File: config.mk
export PLATFORM = ihp-sg13g2
export DESIGN_NAME = sum_diff
export DESIGN_NICKNAME = d
export VERILOG_FILES = /design/src/rtl/sum_pkg.sv /design/src/rtl/sum_diff.sv
export SDC_FILE = /design/constraint.sdc
export NUM_CORES = 1
export LEC_CHECK = 0
export ABC_AREA = 1
export BUFFER_PORTS_ARGS = -buffer_cell sg13g2_buf_2
export CAP_MARGIN = 40
export CORE_MARGIN = 20
export CORE_UTILIZATION = 25
export CTS_BUF_LIST = sg13g2_buf_8
export DETAILED_ROUTE_END_ITERATION = 6
export RECOVER_POWER = 50
export SLEW_MARGIN = 20
export SYNTH_ARGS = -nofsm -noshare
export SYNTH_HDL_FRONTEND = slang
export SYNTH_SLANG_ARGS = --single-unit
File: constraint.sdc
create_clock -name clk -period 2 [get_ports clk]
set_input_delay 0.4 -clock clk [delete_from_list [all_inputs] [get_ports clk]]
set_output_delay 0.4 -clock clk [all_outputs]
set_load 0.03 [all_outputs]
File: src/rtl/sum_pkg.sv
// Shared definitions for the running-sum encode/decode pair (sum_reduce / sum_diff).
package sum_pkg;

    // Default width of sums and increments.
    localparam int COUNT_OF_BITS_DEF = 4;

    // IDLE: no sample seen since reset/restart; RUN: prev holds the last sample.
    typedef enum logic {
        IDLE = 1'b0,
        RUN  = 1'b1
    } state_t;

endpackage

File: src/rtl/sum_diff.sv
// sum_diff: recovers per-sample increments from a stream of running sums.
// num = sum - prev (mod 2^N), with first-sample tracking, restart and a wrap flag.
// One-entry output register with valid/ready handshake on both sides.
module sum_diff
    import sum_pkg::*;
#(
    parameter int COUNT_OF_BITS = COUNT_OF_BITS_DEF
) (
    input  logic                     clk,
    input  logic                     rst,
    input  logic                     sum_valid,
    output logic                     sum_ready,
    input  logic [COUNT_OF_BITS-1:0] sum,
    input  logic                     restart,
    output logic                     num_valid,
    input  logic                     num_ready,
    output logic [COUNT_OF_BITS-1:0] num,
    output logic                     first,
    output logic                     wrapped
);

    state_t                   state;
    logic [COUNT_OF_BITS-1:0] prev;
    logic                     accept;
    logic                     from_zero;

    // Output register can take a new result when empty or being drained this cycle.
    assign sum_ready = !num_valid || num_ready;
    assign accept    = sum_valid && sum_ready;

    // Restart wins over RUN: a sample accepted together with restart is differenced against 0.
    assign from_zero = restart || (state == IDLE);

    // State, previous sample and registered result.
    always_ff @(posedge clk or posedge rst) begin
        if (rst) begin
            state     <= IDLE;
            prev      <= '0;
            num       <= '0;
            first     <= 1'b0;
            wrapped   <= 1'b0;
            num_valid <= 1'b0;
        end else if (accept) begin
            if (from_zero) begin
                num     <= sum;
                first   <= 1'b1;
                wrapped <= 1'b0;
            end else begin
                num     <= sum - prev;
                first   <= 1'b0;
                wrapped <= (sum < prev);
            end
            num_valid <= 1'b1;
            prev      <= sum;
            state     <= RUN;
        end else begin
            // Restart without a sample only rewinds the reference; a pending result stays.
            if (restart) begin
                state <= IDLE;
                prev  <= '0;
            end
            if (num_valid && num_ready)
                num_valid <= 1'b0;
        end
    end

endmodule

**After elaboration in Yosys (flattened, before gate mapping)**

Index checks and enable logic that the tools add are counted.

- Register bits: 12
- Input port bits: 9

- $lt $le $gt $ge: 1
- Muxes and demuxes: 9
- Bitwise logic cells: 1
- Reductions and logical operators: 7
- Add/subtract/negate cells: 1

Operators by type and width:

| kind | number |
|---|---|
| $mux 4 | 3 |
| $mux 1 | 6 |
| $lt 4x4->1 | 1 |
| $reduce_bool 2->1 | 2 |
| $sub 4x4->4 | 1 |
| $logic_and 1x1->1 | 2 |
| $logic_or 1x1->1 | 2 |
| $logic_not 1->1 | 1 |
| $not 1->1 | 1 |

**Longest topological paths before layout**

Gate-level depths: netlist of the first run.

- Depth in word-level cells: 4
- Depth in mapped cells: 9

**Worst setup path before layout of the first run**

Ideal clock, no wire load.

- Path kind: input-to-reg
- Start: input num_ready
- End: register num[1]
- Arrival: 0.950 ns
- Buffers on the path: 1
- Library setup time: 0.119 ns
- Slack: 0.931 ns
- Required time: 1.881 ns
- Cell stages on the path: 7
- Path through: nand2b_2 nand2_2 buf_8 nor2_2 nor2_2 a21oi_2 a21o_1

- Longest elaborated chain between the ends: 2

Ends and longest elaborated chain:

| element | line | text |
|---|---|---|
| start, declared | sum_diff.sv:16 | `input logic num_ready,` |
| $logic_or 1x1->1 | sum_diff.sv:28 | `assign sum_ready = !num_valid \|\| num_ready;` |
| $logic_and 1x1->1 | sum_diff.sv:29 | `assign accept = sum_valid && sum_ready;` |
| end signal, assigned | sum_diff.sv:45 | `num <= sum;` |
| end signal, assigned | sum_diff.sv:49 | `num <= sum - prev;` |
| end, declared | sum_diff.sv:17 | `output logic [COUNT_OF_BITS-1:0] num,` |

No other way between the ends.
A chain may end at the register's enable or synchronous reset.

**Worst setup path after layout of the first run**

- Start: input num_ready
- End: register prev[3]

- Longest elaborated chain between the ends: 3
- Elaborated cells on any way between the ends: 4

Ends and longest elaborated chain:

| element | line | text |
|---|---|---|
| $logic_or 1x1->1 * | sum_diff.sv:28 |  |
| $logic_and 1x1->1 * | sum_diff.sv:29 |  |
| $mux 4 or $reduce_bool 2->1 (tied branches) | n/a |  |
| end signal, assigned | sum_diff.sv:54 | `prev <= sum;` |
| end, declared | sum_diff.sv:23 | `logic [COUNT_OF_BITS-1:0] prev;` |

Mark *: on every way between the ends. The rest lies on a longest branch, timed or not.

==> reports/metrics.cfg, run 1 <==
[sta]
final.setup.tns_ns = 0
worst_clock_skew_ns = 0.000757
max-slew-margin-rel_pct = 90.5
grt_setup_unrepaired = false
drv_slew = 0
max_freq_ghz = 0.882
tightestPinTransition_ns = 0.238
finalSetupViolations = 0
final_hold_viol_count = 0
timing.final.crit_share_pct = 56.7
hold_ws_ns = 0.292
fanout_violations = 0
period_needed_ns = 1.13

[floorplanning]
coreArea_um2 = 4380
die_width_um = 109
fp-row-count = 17
dieHeight_um = 109
io_pins = 17
initial_utilization_pct = 26.9
number_of_tapcells = 0
floorplan.die_area_um2 = 11800

[yosys]
synth_comb_area_leader = simple AND/OR/NAND/NOR gates
ys_ff_latch = 12
ys_seq_area_share_pct = 49.8
syn-instance-count = 81
yosys-mux-area-fraction_pct = 0
synth_xor_area_share_pct = 4.92
synth_warnings = 1
synth_simple_gate_area_share_pct = 24.2
yosys.cell_types.count = 18
syn-cell-area_um2 = 1180
postSynthNetCount = 90
postSynthAreaPerCell_um2 = 14.6
synth_compound_area_share_pct = 12.0

[global_route]
grt_pass1_wl_um = 3410
grt_pass1_vias = 577
groute.layer.metal3.usage_pct = 4.60
grt_util_metal4_pct = 0
gr-usage-all-layers_pct = 2.61
groute.layer.metal2.usage_pct = 5.99
grt_max_degree = 9
globalRoute.totalOverflow = 0
grt_antenna_before_repair = 0
busiest_layer = Metal2

[detailed_routing]
vias = 542
detail_route.first_pass.iterations = 4
via_per_inst = 5.37
first_iter_violations = 36
postRouteWirelength_um = 2110
postRouteAntennaNets = 0
wire_per_inst_um = 20.9
detail_route.drc_violations = 0

[clock_tree]
cts.repair_timing.setup_buffer_count = 0
number_of_buffers_on_the_longest_clock_path = 2
clk_pin_slew_worst_paths_ns = 0.03
ctsResizeCount = 0
hold_buffers = 0
cts.sink_count = 12
clk-insertion-delay-late_ns = 0.12
cts_tree = done
tritoncts.num_buffers = 3
clock_h_tree_levels = 1
root_buffer_cell = sg13g2_buf_8

[critical_path]
worst_setup_path_start_kind = input port
worst-endpoint-required_ns = 2.00
worst_ep_arrival_time_ns = 1.13
reg2regPathDepth = 6
crit_fanout = 6
setup.worst_path.class = input port to flop
timing.critical_path.to_type = flop

[worst_hold_path]
holdCritPathClass = flop to flop
cell_depth_of_the_worst_hold_path = 2

[power]
ir_drop_uv = 1250
power_per_cell_area_nw_per_um2 = 465
total_leakage_power_nw = 191

[job]
max_cap_viol_count = 0

[placed_design]
portBuffers = 16
cells_after_dpl = 98
placedInstanceArea_um2 = 1320
gp_congestion = 0.525
place_hpwl_um = 1780

[cells_and_area]
layout-drive-gt1-share_pct = 16.8
post_layout_instance_count_excluding_filler_cells = 101
finish.net_count = 112
post-route-util_pct = 31.2
antenna_cells_inserted = 0
area_growth_pct = 15.7
post-route-cell-area_um2 = 1360
layout_common_cells = 21 x sg13g2_nand2_1, 14 x sg13g2_inv_1, 12 x sg13g2_dfrbpq_1
most_common_library_cell_in_the_layout_ignoring_fill_and_taps = sg13g2_nand2_1

[outcome]
status = completed

where the power goes:
group,internal (W),switching [W]
Combinational,0.0000341,0.0000653
Sequential,0.000358,0.00000954
Clock,0.000110,0.0000564
Total,0.000503,0.000131
registers in the layout, indices dropped and copies added (netlist names):
register	flops
first	1
num	4
num_valid	1
prev	4
state	1
wrapped	1
cell type report:
class                      instances  area (µm²)
timing repair buffer              18         147
fill                             311        3020
sequential                        12         588
clock buffer                       3        70.8
inverter                          15        83.5
multi-input combinational         53         475
cells by family after synthesis:
group	Yosys count
AOI/OAI and AO/OA	14
and+or+nand+nor	35
xor gates and xnor gates	4
DFF	12
buffers and inverters	16
cells in the mapped netlist:
cell | number | area share [%]
sg13g2_nor2b_1 | 2 | 1.5
sg13g2_nand2b_2 | 1 | 1.2
sg13g2_nor2_1 | 5 | 3.1
sg13g2_nand2b_1 | 1 | 0.77
sg13g2_nor2_2 | 3 | 2.8
sg13g2_nand2_1 | 20 | 12
sg13g2_xnor2_1 | 4 | 4.9
sg13g2_a22oi_1 | 1 | 0.92
sg13g2_buf_8 | 1 | 2.0
sg13g2_dfrbpq_1 | 12 | 50
sg13g2_inv_1 | 14 | 6.5
sg13g2_nand2_2 | 1 | 0.92
sg13g2_a21oi_2 | 1 | 1.2
sg13g2_o21ai_1 | 6 | 4.6
sg13g2_nand3_1 | 2 | 1.5
sg13g2_inv_2 | 1 | 0.62
sg13g2_a21oi_1 | 4 | 3.1
sg13g2_a21o_1 | 2 | 2.2
critical path, stage by stage:
cell,delay [ns]
sg13g2_buf_2,0.05
sg13g2_nand2b_1,0.11
sg13g2_nand2_1,0.14
sg13g2_inv_2,0.09
sg13g2_nor2_1,0.16
sg13g2_inv_1,0.09
sg13g2_o21ai_1,0.09
metrics by stage:
| step | worst slack (ns) | total power (W) |
|---|---|---|
| 4_1_cts | 0.904 | 0.000646 |
| 3_5_place_dp | 0.811 | 0.000477 |
| 3_3_place_gp | 0.857 | 0.000476 |
| 6_report | 0.866 | 0.000634 |
| 5_1_grt | 0.751 | 0.000661 |
| 2_1_floorplan | 0.931 | 0.000441 |
path summary, 6_finish.rpt:
kind                              to  slack (ns)       from
max                          prev[3]        0.87  num_ready
min                           num[2]        0.29     num[2]
max reg2reg                  prev[3]        1.04  num_valid
min reg2reg                   num[2]        0.29     num[2]
max in group asynchronous    prev[3]        1.13        rst
min in group asynchronous  num_valid        0.56        rst
metal layers:
layer	part of all wire, %	routed length, µm	up-vias
Metal1	-	-	297
Metal2	48	1010	238
Metal3	50	1060	7
Metal4	1.9	41	0
Metal5	0	0	-
(Power assumes the default switching activity.)
==> run 2: changes to the inputs <==
Clock period 2 ns to 1.03 ns, I/O delays scaled along.
==> reports/metrics.cfg, run 2 (same netlist as run 1, synthesis figures left out) <==
[sta]
fanout_violations = 0  ; unchanged
period_needed_ns = 0.855
grt_setup_unrepaired = false
max_freq_ghz = 1.17
max-slew-margin-rel_pct = 90.7  ; +0.18 points
drv_slew = 0  ; unchanged
tightestPinTransition_ns = 0.233  ; -0.00440 ns
final.setup.tns_ns = 0  ; unchanged
timing.final.crit_share_pct = 83.0
worst_clock_skew_ns = 0.000196  ; -0.000562 ns
final_hold_viol_count = 0  ; unchanged
finalSetupViolations = 0  ; unchanged

[clock_tree]
clk_pin_slew_worst_paths_ns = 0.03  ; about the same
cts.sink_count = 12  ; unchanged
cts.repair_timing.setup_buffer_count = 0  ; unchanged
hold_buffers = 0  ; unchanged
number_of_buffers_on_the_longest_clock_path = 2  ; unchanged
clock_h_tree_levels = 1  ; unchanged
cts_tree = done
clk-insertion-delay-late_ns = 0.13  ; about the same
ctsResizeCount = 0  ; unchanged
tritoncts.num_buffers = 3  ; unchanged
root_buffer_cell = sg13g2_buf_8

[critical_path]
setup.worst_path.class = flop to flop
reg2regPathDepth = 6  ; unchanged
worst-endpoint-required_ns = 1.03  ; -0.97 ns
timing.critical_path.to_type = flop
worst_ep_arrival_time_ns = 0.85  ; -0.28 ns
crit_fanout = 6  ; unchanged
worst_setup_path_start_kind = flop
crit-reg2reg-launch = num_valid
reg2reg_setup_slack_ns = 0.18  ; -0.86 ns
r2r_end = prev[3]

[power]
total_leakage_power_nw = 190  ; -0.98%
power_per_cell_area_nw_per_um2 = 894  ; +92%
ir_drop_uv = 2040  ; +64%

[detailed_routing]
postRouteAntennaNets = 0  ; unchanged
vias = 551  ; +1.7%
postRouteWirelength_um = 2160  ; +2.2%
via_per_inst = 5.40  ; +0.66%
detail_route.drc_violations = 0  ; unchanged
first_iter_violations = 19  ; -47%
wire_per_inst_um = 21.2  ; +1.2%
detail_route.first_pass.iterations = 4  ; unchanged

[floorplanning]
number_of_tapcells = 0  ; unchanged
initial_utilization_pct = 26.9  ; unchanged
coreArea_um2 = 4380  ; unchanged
fp-row-count = 17  ; unchanged
die_width_um = 109  ; unchanged
io_pins = 17  ; unchanged
dieHeight_um = 109  ; unchanged
floorplan.die_area_um2 = 11800  ; unchanged

[global_route]
globalRoute.totalOverflow = 0  ; unchanged
grt_max_degree = 9  ; unchanged
grt_pass1_vias = 573  ; -0.69%
grt_pass1_wl_um = 3520  ; +3.2%
grt_antenna_before_repair = 0  ; unchanged
gr-usage-all-layers_pct = 2.74  ; +0.13 points

[cells_and_area]
finish.net_count = 113  ; +0.89%
layout_common_cells = 20 x sg13g2_nand2_1, 14 x sg13g2_inv_1, 12 x sg13g2_dfrbpq_1, 12 x sg13g2_buf_2, 7 x sg13g2_buf_1
area_growth_pct = 17.5
post-route-cell-area_um2 = 1390  ; +1.6%
antenna_cells_inserted = 0  ; unchanged
number_of_filler_instances_in_the_final_layout = 313  ; +0.64%
layout-drive-gt1-share_pct = 21.6  ; +4.7 points
ff_latch_area_um2 = 588  ; unchanged
largest_registers = num (4), prev (4)
multi_input_area_um2 = 484  ; +1.9%
most_common_library_cell_in_the_layout_ignoring_fill_and_taps = sg13g2_nand2_1

[worst_hold_path]
min-delay-start = sum[2]
holdCritPathClass = input port to flop
cell_depth_of_the_worst_hold_path = 3  ; +1
hold_path_end = prev[2]

[placed_design]
placedInstanceArea_um2 = 1320  ; +0.69%
portBuffers = 16  ; unchanged
gp_congestion = 0.526  ; +0.34%
place_hpwl_um = 1810  ; +1.8%

[outcome]
status = completed

[job]
max_cap_viol_count = 0  ; unchanged

[run 2: cell types whose count changed in the layout (fill, tap and decap cells not counted)]
cell,delta
sg13g2_buf_2,+3
sg13g2_nand2b_2,+1
sg13g2_nand2_1,-1
sg13g2_nand2b_1,-1
sg13g2_nand2_2,+1
sg13g2_buf_1,-2
[run 2: metrics by stage]
step | cells | hold WS (ns) | power, W | util, % | setup WS (ns)
finish | 102 | 0.276 | 0.00124 | 31.6 | 0.175
global route | 102 | 0.298 | 0.00129 | 31.6 | 0.0726
CTS | 102 | 0.278 | 0.00126 | 31.9 | 0.151
detailed placement | 99 | 0.287 | 0.000927 | 30.2 | 0.0356
global placement | 99 | 0.282 | 0.000924 | 30.2 | 0.0262
floorplan | 81 | 0.277 | 0.000857 | - | 0.103
[run 2: routing by layer]
metal	wire length (µm)	vias to the layer above	global-route usage [%]
Metal1	-	301	-
Metal2	1080	244	6.84
Metal3	1050	6	4.42
Metal4	29	0	0
Metal5	0	-	0
[run 2: power by group]
part	internal [W]	total (W)	switching, W
sequential	0.000695	0.000715	0.0000195
clock	0.000215	0.000326	0.000112
combinational	0.0000717	0.000198	0.000126
total	0.000982	0.00124	0.000257
[run 2: area by class of cell]
class                   count  area share, %
repair buffers             19           11.5
multi-input cells          53           34.9
inverters                  15           6.02
flip-flops and latches     12           42.4
clock buffers               3           5.10
[run 2: worst max path at each step]
stage / cells past startpoint / end / slack (ns) / start
after floorplan: 7 / num[1] / 0.10 / num_valid
after global placement: 7 / prev[3] / 0.03 / num_ready
after detailed placement: 7 / prev[2] / 0.04 / num_ready
after CTS: 6 / prev[2] / 0.15 / num_valid
after global routing: 6 / prev[3] / 0.07 / num_valid
final: 6 / prev[3] / 0.18 / num_valid
[run 2: critical path, stage by stage (launching register included)]
cell,delay [ns]
sg13g2_dfrbpq_1,0.18
sg13g2_nand2b_2,0.07
sg13g2_nand2_2,0.08
sg13g2_inv_2,0.07
sg13g2_nor2_1,0.15
sg13g2_inv_1,0.08
sg13g2_o21ai_1,0.08
==> run 3: changes to the inputs <==
Clock period 1.03 ns to 0.85 ns, I/O delays scaled along.
==> reports/metrics.cfg, run 3 (same netlist as run 1, synthesis figures left out) <==
[power]
p_switching_w = 0.000326  ; +27%
clock_power_share_pct = 26.7  ; +0.4 points
power_per_cell_area_nw_per_um2 = 1060  ; +18%
power.share.switching_pct = 21.3  ; +0.54 points
power_report.internal_total_w = 0.00120  ; +23%
pwr-share-seq_pct = 56.6  ; -1.1 points
comb_power_share_pct = 16.8  ; +0.8 points
ir_drop_uv = 3840  ; +88%
total_leakage_power_nw = 189  ; -0.37%

[floorplanning]
coreArea_um2 = 4380  ; unchanged
die_width_um = 109  ; unchanged
fp-row-count = 17  ; unchanged
io_pins = 17  ; unchanged
dieHeight_um = 109  ; unchanged
number_of_tapcells = 0  ; unchanged
floorplan.die_area_um2 = 11800  ; unchanged
initial_utilization_pct = 26.9  ; unchanged

[sta]
timing.final.crit_share_pct = 89.1  ; +6.1 points
tightestPinTransition_ns = 0.222  ; -0.0116 ns
final.setup.tns_ns = 0  ; unchanged
grt_setup_unrepaired = false
finalSetupViolations = 0  ; unchanged
drv_slew = 0  ; unchanged
max_freq_ghz = 1.32  ; +13%
fanout_violations = 0  ; unchanged
max-slew-margin-rel_pct = 91.2  ; +0.46 points
worst_clock_skew_ns = 0.00227  ; +0.00207 ns
period_needed_ns = 0.757  ; -0.0971 ns
final_hold_viol_count = 0  ; unchanged

[critical_path]
worst_ep_arrival_time_ns = 0.77  ; -0.08 ns
crit_path_frequent_cell = sg13g2_nand2_1
path_cells = inv_1 > nor2_2 > o21ai_1 > nand2_1 > nand2_1 > nand2_1 > nand3_1 > nand2_1
crit_fanout = 2  ; -4
worst_setup_path_start_kind = flop
critical_path.top_delay_family = simple AND/OR/NAND/NOR gates
worst-endpoint-required_ns = 0.86  ; -0.17 ns
timing.critical_path.to_type = flop
worstPathBufferInverterCount = 1  ; -1
crit_path_top_delay_cell = sg13g2_dfrbpq_1
critical_path.max_stage_delay_ns = 0.17  ; about the same
setup.worst_path.class = flop to flop

[detailed_routing]
detail_route.first_pass.iterations = 4  ; unchanged
detail_route.wirelength.metal2_um = 1130  ; +4.8%
detail_route.drc_violations = 0  ; unchanged
wire_per_inst_um = 20.5  ; -3.1%
vias = 561  ; +1.8%
first_iter_violations = 42  ; +23
postRouteWirelength_um = 2200  ; +1.6%
metal3_length_um = 1010  ; -3.9%
metal4_wirelength_um = 52  ; +79%
via_per_inst = 5.24  ; -2.9%
postRouteAntennaNets = 0  ; unchanged

[clock_tree]
number_of_buffers_on_the_longest_clock_path = 2  ; unchanged
ctsResizeCount = 0  ; unchanged
clk-insertion-delay-late_ns = 0.13  ; about the same
clk_pin_slew_worst_paths_ns = 0.03  ; about the same
cts.sink_count = 12  ; unchanged
hold_buffers = 0  ; unchanged
root_buffer_cell = sg13g2_buf_8
clock_h_tree_levels = 1  ; unchanged
cts_tree = done
tritoncts.num_buffers = 3  ; unchanged
cts.repair_timing.setup_buffer_count = 0  ; unchanged

[cells_and_area]
layout-drive-gt1-share_pct = 29.9  ; +8.3 points
most_common_library_cell_in_the_layout_ignoring_fill_and_taps = sg13g2_nand2_1
area_growth_pct = 22.9
finish.net_count = 117  ; +3.5%
largest_registers = num (4), prev (4)
antenna_cells_inserted = 0  ; unchanged
post-route-util_pct = 33.1  ; +1.4 points
post-route-cell-area_um2 = 1450  ; +4.6%
number_of_filler_instances_in_the_final_layout = 301  ; -3.8%
layout_common_cells = 19 x sg13g2_nand2_1, 15 x sg13g2_buf_2, 14 x sg13g2_inv_1

[global_route]
grt_pass1_wl_um = 3670  ; +4.3%
gr-usage-all-layers_pct = 2.82  ; +0.086 points
grt_max_degree = 9  ; unchanged
globalRoute.totalOverflow = 0  ; unchanged
grt_pass1_vias = 593  ; +3.5%
grt_antenna_before_repair = 0  ; unchanged

[placed_design]
gp_congestion = 0.529  ; +0.42%
placedInstanceArea_um2 = 1370  ; +3.6%
portBuffers = 16  ; unchanged
place_hpwl_um = 1810  ; about the same

[outcome]
status = completed

[worst_hold_path]
holdCritPathClass = input port to flop

[job]
max_cap_viol_count = 0  ; unchanged

==> run 3: cell types whose count changed in the layout (fill, tap and decap cells not counted), sizes merged <==
| cell | change |
|---|---|
| inv | +1 |
| buf | +4 |
==> run 3: layout make-up <==
cell class | instances | area (µm²) | share of cell area [%]
clock inverter | 1 | 5.44 | 0.375
sequential | 12 | 590 | 40.7
multi-input combinational | 53 | 504 | 34.8
clock buffer | 3 | 70.8 | 4.88
inverter | 15 | 85.3 | 5.88
timing repair buffer | 23 | 194 | 13.4
==> run 3: path summary, 6_finish.rpt <==
check / startpoint / to / slack [ns] / depth (start not counted)
worst min register to register: num[2] / num[2] / 0.29 / 2
max in group asynchronous: rst / prev[3] / 0.19 / 3
worst min-delay path: sum[2] / prev[2] / 0.25 / 3
worst max-delay path: prev[0] / num[3] / 0.09 / 8
min in group asynchronous: rst / num[0] / 0.37 / 2
worst max register to register: prev[0] / num[3] / 0.09 / 8
==> run 3: per-stage QoR <==
stage	instances	hold slack [ns]	power (W)	setup slack, ns
CTS	107	0.242	0.00155	0.0483
floorplan	81	0.269	0.00104	-0.0104
detailed placement	103	0.280	0.00113	-0.0399
global route	107	0.260	0.00159	0.00643
global placement	103	0.277	0.00113	-0.0310
finish	107	0.250	0.00153	0.0926
==> run 3: power by group through the flow <==
stage	Combinational [W]	Clock [W]	Sequential [W]
2_1_floorplan	0.000124	0	0.000916
3_3_place_gp	0.000258	0	0.000870
5_1_grt	0.000287	0.000437	0.000870
4_1_cts	0.000263	0.000420	0.000866
3_5_place_dp	0.000262	0	0.000873
6_report	0.000257	0.000408	0.000865
==> run 3: per-layer routing <==
layer	track usage [%]	vias to the layer above	part of all wire (%)
Metal1	-	313	-
Metal2	7.12	244	51
Metal3	4.51	4	46
Metal4	0	0	2.4
Metal5	0	-	0
==> run 3: worst min-delay path, delay by kind of cell <==
family | cells | cell delay (ns)
and+or+nand+nor | 1 | 0.04
buffers and inverters | 1 | 0.08
AOI/OAI and AO/OA | 1 | 0.05
